[src/rtl/waterbear_core_p.sv]
// waterbear_core_p: multi-cycle accumulator CPU (IF/ID/EX/WB, 4 cycles/instr), internal data memory, debug read port.
// Optional JZ instruction (opcode 8) enabled by defining WATERBEAR_JZ_EN; otherwise opcode 8 is undefined.
module waterbear_core_p #(
  parameter int DW  = 8,
  parameter int AW  = 8,
  parameter int DAW = 6
) (
  input  logic           clk,
  input  logic           rst,
  input  logic           en,
  output logic [AW-1:0]  imem_addr,
  input  logic [15:0]    imem_rdata,
  output logic [AW-1:0]  pc,
  output logic [DW-1:0]  acc,
  output logic           zflag,
  output logic           cflag,
  output logic           halted,
  output logic           illegal,
  input  logic [DAW-1:0] dbg_addr,
  output logic [DW-1:0]  dbg_rdata
);

  typedef enum logic [2:0] {S_IF, S_ID, S_EX, S_WB, S_HALT} state_t;

  localparam logic [3:0] OP_NOP = 4'h0;
  localparam logic [3:0] OP_LDR = 4'h1;
  localparam logic [3:0] OP_STR = 4'h2;
  localparam logic [3:0] OP_ADD = 4'h3;
  localparam logic [3:0] OP_SUB = 4'h4;
  localparam logic [3:0] OP_EQU = 4'h5;
  localparam logic [3:0] OP_JMP = 4'h6;
  localparam logic [3:0] OP_HLT = 4'h7;
  localparam logic [3:0] OP_JZ  = 4'h8;

  state_t        state_q, state_d;
  logic [AW-1:0] pc_q, pc_d, npc_q, npc_d;
  logic [DW-1:0] acc_q, acc_d, opv_q, opv_d, res_q, res_d;
  logic          z_q, z_d, c_q, c_d, nz_q, nz_d, nc_q, nc_d, we_q, we_d;
  logic [15:0]   ir_q, ir_d;
  logic [DW-1:0] dmem_q [2**DAW];

  logic           dm_we;
  logic           illegal_c;
  logic [3:0]     opcode;
  logic [DAW-1:0] dm_addr;
  logic [DW-1:0]  imm_val;
  logic [AW-1:0]  jmp_tgt;
  logic [DW:0]    sum;

  assign opcode  = ir_q[15:12];
  assign dm_addr = ir_q[DAW-1:0];
  assign imm_val = DW'(ir_q[10:0]);
  assign jmp_tgt = AW'(ir_q[10:0]);
  assign sum     = {1'b0, acc_q} + {1'b0, opv_q};

  // EX only fills the pending result registers (res/nz/nc/npc/we); WB is the sole commit point.
  always_comb begin
    state_d   = state_q;
    pc_d      = pc_q;
    acc_d     = acc_q;
    z_d       = z_q;
    c_d       = c_q;
    ir_d      = ir_q;
    opv_d     = opv_q;
    res_d     = res_q;
    nz_d      = nz_q;
    nc_d      = nc_q;
    npc_d     = npc_q;
    we_d      = we_q;
    dm_we     = 1'b0;
    illegal_c = 1'b0;
    if (en) begin
      case (state_q)
        S_IF: begin
          ir_d    = imem_rdata;
          pc_d    = pc_q + AW'(1);
          state_d = S_ID;
        end
        S_ID: begin
          opv_d   = ir_q[11] ? imm_val : dmem_q[dm_addr];
          state_d = S_EX;
        end
        S_EX: begin
          res_d   = acc_q;
          nz_d    = z_q;
          nc_d    = c_q;
          npc_d   = pc_q;
          we_d    = 1'b0;
          state_d = S_WB;
          case (opcode)
            OP_NOP: ;
            OP_LDR: begin
              res_d = opv_q;
              nz_d  = (opv_q == '0);
            end
            OP_STR: we_d = 1'b1;
            OP_ADD: begin
              res_d = sum[DW-1:0];
              nc_d  = sum[DW];
              nz_d  = (sum[DW-1:0] == '0);
            end
            OP_SUB: begin
              res_d = acc_q - opv_q;
              nc_d  = (acc_q < opv_q);
              nz_d  = (acc_q == opv_q);
            end
            OP_EQU: nz_d = (acc_q == opv_q);
            OP_JMP: npc_d = jmp_tgt;
            OP_HLT: state_d = S_HALT;
`ifdef WATERBEAR_JZ_EN
            OP_JZ:  if (z_q) npc_d = jmp_tgt;
`else
            OP_JZ:  illegal_c = 1'b1;
`endif
            default: illegal_c = 1'b1;
          endcase
        end
        S_WB: begin
          acc_d   = res_q;
          z_d     = nz_q;
          c_d     = nc_q;
          pc_d    = npc_q;
          dm_we   = we_q;
          state_d = S_IF;
        end
        S_HALT: ;
        default: state_d = S_IF;
      endcase
    end
  end

  always_ff @(posedge clk) begin
    if (rst) begin
      state_q <= S_IF;
      pc_q    <= '0;
      acc_q   <= '0;
      z_q     <= 1'b0;
      c_q     <= 1'b0;
      ir_q    <= '0;
      opv_q   <= '0;
      res_q   <= '0;
      nz_q    <= 1'b0;
      nc_q    <= 1'b0;
      npc_q   <= '0;
      we_q    <= 1'b0;
    end else begin
      state_q <= state_d;
      pc_q    <= pc_d;
      acc_q   <= acc_d;
      z_q     <= z_d;
      c_q     <= c_d;
      ir_q    <= ir_d;
      opv_q   <= opv_d;
      res_q   <= res_d;
      nz_q    <= nz_d;
      nc_q    <= nc_d;
      npc_q   <= npc_d;
      we_q    <= we_d;
    end
  end

  // Data memory keeps its contents across reset; only the in-flight store is dropped.
  always_ff @(posedge clk) begin
    if (!rst && dm_we) dmem_q[dm_addr] <= acc_q;
  end

  assign imem_addr = pc_q;
  assign pc        = pc_q;
  assign acc       = acc_q;
  assign zflag     = z_q;
  assign cflag     = c_q;
  assign halted    = (state_q == S_HALT);
  assign illegal   = illegal_c & ~rst;
  assign dbg_rdata = dmem_q[dbg_addr];

endmodule

[config.mk]
export PLATFORM = ihp-sg13g2
export DESIGN_NAME = waterbear_core_p
export DESIGN_NICKNAME = d
export VERILOG_FILES = /design/src/rtl/waterbear_core_p.sv
export SDC_FILE = /design/constraint.sdc
export NUM_CORES = 1
export LEC_CHECK = 0
export ABC_AREA = 0
export ABC_CLOCK_PERIOD_IN_PS = 5030
export BUFFER_PORTS_ARGS = -buffer_cell sg13g2_buf_4
export CAP_MARGIN = 20
export CORE_UTILIZATION = 50
export DETAILED_ROUTE_END_ITERATION = 8
export GPL_TIMING_DRIVEN = 0
export PLACE_DENSITY = 0.67
export SLEW_MARGIN = 20
export SYNTH_ARGS = -nofsm -noshare
export SYNTH_HDL_FRONTEND = slang
export SYNTH_SLANG_ARGS = --single-unit
[constraint.sdc]
create_clock -name clk -period 5.03 [get_ports clk]
set_clock_uncertainty 0.2 [all_clocks]
set_input_delay 0.7545 -clock clk [delete_from_list [all_inputs] [get_ports clk]]
set_output_delay 0.7545 -clock clk [all_outputs]
set_load 0.005 [all_outputs]
==> run metrics, run 1 <==
Starting Density=50.42%; Metal2 WL=79450 um; DP Cell Count=3322; DP Area=65110 sq um; outcome=complete, but fails checks; Max Cap Viol=0; worst hold-check path type=reg2reg; Crit path top cell by count=buf_1; list of most frequent post-synthesis cells=579 x dfrbpq_1, 406 x mux2_1, 316 x mux4_1; WP data arrival=3.32 ns; Tmin final=4.274 ns; gr busiest metal=Metal2; drt drc=0; Hold Path Sink=acc[2]; number of distinct library cells after synthesis=36; multi-input logic area=26950 sq um; count of pins over their slew limit=0; CTS buffer count=90; CTS tree=built; Avg Cell Area, Syn=23.58 sq um; Root Driver=buf_16; vias in the first global route=24180; Routability Congestion=0.5498; hold wc startpoint=res_q[2]; CP Max Fanout=8; clock transition at the registers of the reported paths=0.03 ns; final setup vio count=0; cts hold-fix bufs=0; H-tree depth=4; startpoint types=input pin; max-fanout violation count=1; Synth Flop Type=dfrbpq_1; FILL cells=5583; CTS max path bufs=3; register area=28360 sq um; Area contributors post-synth=dfrbpq_1 48%, mux4_1 21%, mux2_1 13%, nand2_1 2.9%, o21ai_1 2.8%; Post-DRT Antenna Nets=0; yosys warns=1; CP endpoint kind=primary output; total gr overflow=0; worst relative slew slack=68.84%; Post-Synthesis Cells=2489; max frequency=234.0 MHz; final hold vios=0; layout cell share with drive strength beyond 1=10.23%; CORE AREA=116400 sq um; most frequent cell after synthesis=dfrbpq_1; FP Rows=90; leakage power total=3396 nW; Synth Register Bits=579; num ports=61; r2r endpoint=opv_q[3]; Buf/Inv on CP=6; crit path cell chain=buf_2 -> buf_2 -> buf_1 -> buf_1 -> buf_1 -> a21oi_1 -> o21ai_1 -> mux4_1 -> buf_4; pre-CTS setup slack=0.8084 ns; diodes inserted=0; failing checks=max-fanout violations; largest net degree at the start of global routing=17; Metal2 Usage GRT=35.80%; DRT Wirelength=174100 um; wire length on Metal3=78900 um; number of antenna violations at the first check in global routing=3; hold_ws=0.09060 ns; fin area=69550 sq um; cell family with most CP delay=buffers and inverters; final worst path period share=84.97%; Final Util=59.74%; hold path cells=2; later-pin clock latency in the skew report=0.35 ns; GR Util All Layers=15.62%; 1st-pass router iterations=5; DP Wirelength=139600 um; fin worst setup slack=0.7562 ns; wire length on Metal4=14400 um; Die X=377.6 um; clock sink total=579; tap cells=0; Seq/Total Area, Yosys=48.32%; first-pass GRT wire length=235500 um; via count=24690; Iteration-0 DRC Markers=2050; Post-Syn Area=58700 sq um; PwrDens=162.8 nW/um^2; die span in y=377.6 um; Worst R2R Setup Slack=1.11 ns; global routing usage on Metal4=1.837%; crit path kind=in2out; Max VDD drop=0.003550 V; via/cell ratio=7.219; total of cells resized after clock tree synthesis=0; Critical Path RT=4.08 ns; Post-CTS Setup Inserts=0; port bufs=50; Slowest-stage cell, CP=buf_1; post-synth top area cell=dfrbpq_1; unrepaired setup endpoints after global routing=false; worst-margin pin slew=0.7812 ns; Final nets=3439; worst-case reg-to-reg path depth=12; CP max stage delay=0.44 ns; Metal3 Usage GRT=25.55%; fin cells=3420; total die area=142600 sq um; Layout area overhead=18.49%; post-synth top area share=48.32%; total power=11.32 mW; Avg WL per Cell=50.90 um; setup TNS=0 ns
[metal layers]
metal / share of wire, % / up-vias
Metal5: 0.76 / -
Metal2: 46 / 12070
Metal4: 8.3 / 56
Metal3: 45 / 1304
Metal1: - / 11260
[how the worst max path moves through the flow]
stage | start | to | slack, ns | depth (start not counted)
2_1_floorplan | dbg_addr[2] | dbg_rdata[6] | 2.19 | 6
4_1_cts | dbg_addr[2] | dbg_rdata[2] | 0.80 | 9
6_report | dbg_addr[0] | dbg_rdata[2] | 0.76 | 9
3_5_place_dp | dbg_addr[2] | dbg_rdata[2] | 0.81 | 9
3_3_place_gp | dbg_addr[0] | dbg_rdata[0] | 1.28 | 7
5_1_grt | dbg_addr[2] | dbg_rdata[2] | 0.71 | 9
[sequential cells by signal, summed over array words and instances (netlist names), 3 cells and up, named ones only]
name and count:
state_q 3, dmem_q 512, acc 8, res_q 8
imem_addr 8, npc_q 8, opv_q 8, ir_q 13
[tightest hold or removal path, stage by stage (launching register included)]
cell and delay (ns):
dfrbpq_1 0.18, nand2_1 0.04, a21oi_1 0.05
[cells in the final DEF, fill, tap and decap left out, drive strengths merged]
cell	netlist	routed
nor3	27	27
dfrbpq	579	579
nor4	11	11
nand2b	23	23
nand2	266	266
or2	4	4
xor2	5	5
or4	1	1
tiehi	1	579
mux2	406	406
nand3	24	24
nor2b	37	37
nand3b	1	1
a221oi	23	23
nor2	97	97
a22oi	14	14
nand4	6	6
inv	24	24
and3	6	6
buf	314	667
a21o	3	3
o21ai	184	184
xnor2	9	9
mux4	316	316
and2	25	25
a21oi	82	82
or3	1	1
[where the power goes]
| part | internal, mW | total [mW] | switching [mW] |
|---|---|---|---|
| Sequential | 6.26 | 6.27 | 0.00514 |
| Clock | 2.83 | 4.30 | 1.47 |
| Combinational | 0.387 | 0.751 | 0.364 |
| Total | 9.48 | 11.3 | 1.84 |
[cell type report]
cell class | count | area share (%)
Sequential cell | 579 | 40.78
Multi-Input combinational cell | 1571 | 38.74
Clock buffer | 98 | 6.391
Timing Repair Buffer | 255 | 3.183
Buffer | 314 | 4.672
Tie cell | 579 | 6.042
Inverter | 24 | 0.1878
[cells by family after synthesis]
logic type      Yosys count  synth area share, %
compound gates          306                5.013
xor+xnor                 14               0.3462
buf+inv                 338                5.759
flops                   579                48.32
mux                     722                33.06
other cells               1              0.01236
simple gates            529                7.486
Note: power is estimated with default switching activity, not from simulation.
==> run 2: changes to the inputs <==
- ABC_AREA: 0 -> 1
- ABC_CLOCK_PERIOD_IN_PS: 5030 -> 4300
- clock period: 5.03 -> 4.3 ns (I/O delays scaled with it)
==> run metrics, run 2 <==
drt drc=218 (+218); Critical Path RT=3.45 ns (-0.63 ns); Die X=388.5 um (+2.9%); wire length on Metal3=102400 um (+30%); yosys warns=1 (unchanged); die span in y=388.5 um (+2.9%); cts hold-fix bufs=0 (unchanged); CTS buffer count=90 (unchanged); commonest non-fill, non-tap cell in the layout=o21ai_1; max reg flops=512 (unchanged); CP endpoint kind=primary output; WP data arrival=3.65 ns (+0.33 ns); Routability Congestion=0.8384 (+52%); Avg WL per Cell=48.77 um (-4.2%); final worst path period share=104.6%; failing checks=design-rule violations, max-fanout violations, negative setup slack; outcome=complete, but fails checks; DP Area=69980 sq um (+7.5%); commonest cells after routing, fill and taps aside=953 x o21ai_1, 926 x nand2_1, 579 x dfrbpq_1, 579 x tiehi, 558 x buf_1; post-synth top area cell=dfrbpq_1; tap cells=0 (unchanged); 1st-pass router iterations=9 (+4); hold path cells=2 (unchanged); DRT Wirelength=270800 um (+56%); Final nets=5572 (+62%); fin worst setup slack=-0.1983 ns (-0.9545 ns); Final Util=60.02% (+0.28 points); first-pass GRT wire length=353700 um (+50%); vias in the first global route=37290 (+54%); CTS max path bufs=3 (unchanged); clock transition at the registers of the reported paths=0.02 ns (about the same); most frequent cell after synthesis=o21ai_1; Layout area overhead=19.13%; fin area=74440 sq um (+7.0%); worst-case reg-to-reg path depth=16 (+4); Starting Density=50.38% (about the same); final setup vio count=5 (+5); Area contributors post-synth=dfrbpq_1 45%, o21ai_1 14%, nand2_1 11%, a21oi_1 7.8%, nand3_1 3.7%; pre-CTS setup slack=0.05572 ns (-0.7527 ns); FP Rows=93 (+3.3%); final hold vios=0 (unchanged); Iteration-0 DRC Markers=7567 (+270%); layout cell share with drive strength beyond 1=8.266% (-2.0 points); total gr overflow=0 (unchanged); crit path kind=in2out; Avg Cell Area, Syn=13.98 sq um (-41%); wire length on Metal4=52180 um (+260%); total power=13.92 mW (+23%); Root Driver=buf_16; list of most frequent post-synthesis cells=953 x o21ai_1, 926 x nand2_1, 579 x dfrbpq_1; later-pin clock latency in the skew report=0.45 ns (+0.10 ns); Post-Synthesis Cells=4471 (+80%); max-fanout violation count=1 (unchanged); Tmin final=4.498 ns; Synth Flop Type=dfrbpq_1; CORE AREA=124000 sq um (+6.5%); Metal2 WL=87960 um (+11%); clock sink total=579 (unchanged); Post-Syn Area=62490 sq um (+6.5%); max frequency=222.3 MHz; number of antenna violations at the first check in global routing=0 (-3); diodes inserted=0 (unchanged); Max VDD drop=0.01094 V (+210%); port bufs=50 (unchanged); worst hold-check path type=reg2reg; Post-CTS Setup Inserts=0 (unchanged); CTS tree=built; Max Cap Viol=0 (unchanged); Regs by FF count=dmem_q x512, ir_q x13; total die area=150900 sq um (+5.8%); largest net degree at the start of global routing=17 (unchanged); Synth Register Bits=579 (unchanged); startpoint types=input pin; PwrDens=187.0 nW/um^2 (+15%); number of distinct library cells after synthesis=35 (-2.8%); worst relative slew slack=70.08% (+1.2 points); CP Max Fanout=8 (unchanged); post-synth top area share=45.39% (-2.9 points); via count=41570 (+68%); unrepaired setup endpoints after global routing=false; leakage power total=3456 nW (+1.8%); DP Wirelength=212700 um (+52%); worst-margin pin slew=0.7501 ns (-0.03108 ns); GR Util All Layers=22.56% (+6.9 points); H-tree depth=4 (unchanged); Post-DRT Antenna Nets=0 (unchanged); count of pins over their slew limit=0 (unchanged); Largest Register=dmem_q; num ports=61 (unchanged); via/cell ratio=7.485 (+3.7%); Seq/Total Area, Yosys=45.39% (-2.9 points)
-- run 2: power breakdown --
group | internal [mW] | switching [mW]
combinational | 0.338 | 1.23
clock | 3.31 | 1.69
sequential | 7.34 | 0.0125
total | 11.0 | 2.93
-- run 2: area by class of cell --
class                      instances  area, sq um
buffer                           477         5481
clock buffer                      98         4445
fill                            6899        49580
inverter                         351         1936
multi-input combinational       3063        26700
sequential                       579        28360
tie                              579         4202
timing repair buffer             406         3313
-- run 2: timing repair --
item	CTS	global route
gates resized for setup	0	2
endpoints found under the hold margin	0	0
setup endpoints to repair	0	4
-- run 2: worst max-delay path, stage by stage --
cell      delay (ns)
buf_2           0.13
inv_1           0.05
buf_2           0.07
buf_1           0.15
buf_2           0.17
buf_1           0.34
buf_2           0.24
buf_1           0.36
buf_2           0.25
buf_2           0.25
a22oi_1         0.21
a21oi_1         0.11
a221oi_1        0.15
o21ai_1         0.28
buf_4           0.18
-- run 2: worst paths after layout --
path                    start      endpoint  slack (ns)
setup reg to reg         flop      opv_q[1]        0.28
setup / recovery  dbg_addr[0]  dbg_rdata[3]       -0.20
hold / removal       res_q[7]        acc[7]        0.08
hold reg to reg      res_q[7]        acc[7]        0.08
-- run 2: cells by family (layout without fill, tap and decap cells) --
group / after synthesis / after routing / share of synthesized area, %
DFF: 579 / 579 / 45.39
AOI/OAI and AO/OA: 1624 / 1624 / 24.20
other: 1 / 579 / 0.01162
and+or+nand+nor: 1418 / 1418 / 17.99
muxes: 7 / 7 / 0.2033
buffers and inverters: 828 / 1332 / 11.87
xor gates and xnor gates: 14 / 14 / 0.3252
-- run 2: per-stage QoR --
stage | TNS [ns] | hold slack (ns) | std cells
after CTS | 0 | 0.08745 | 5551
after floorplan | 0 | 0.06665 | 5049
after global placement | 0 | 0.07685 | 5099
final | -0.6092 | 0.08275 | 5553
after global routing | 0 | 0.09514 | 5553
after detailed placement | 0 | 0.08044 | 5453
-- run 2: per-layer routing --
layer,share of wire [%],GRT usage [%]
Metal5,10,5.133
Metal4,19,10.89
Metal3,38,34.30
Metal2,32,40.92
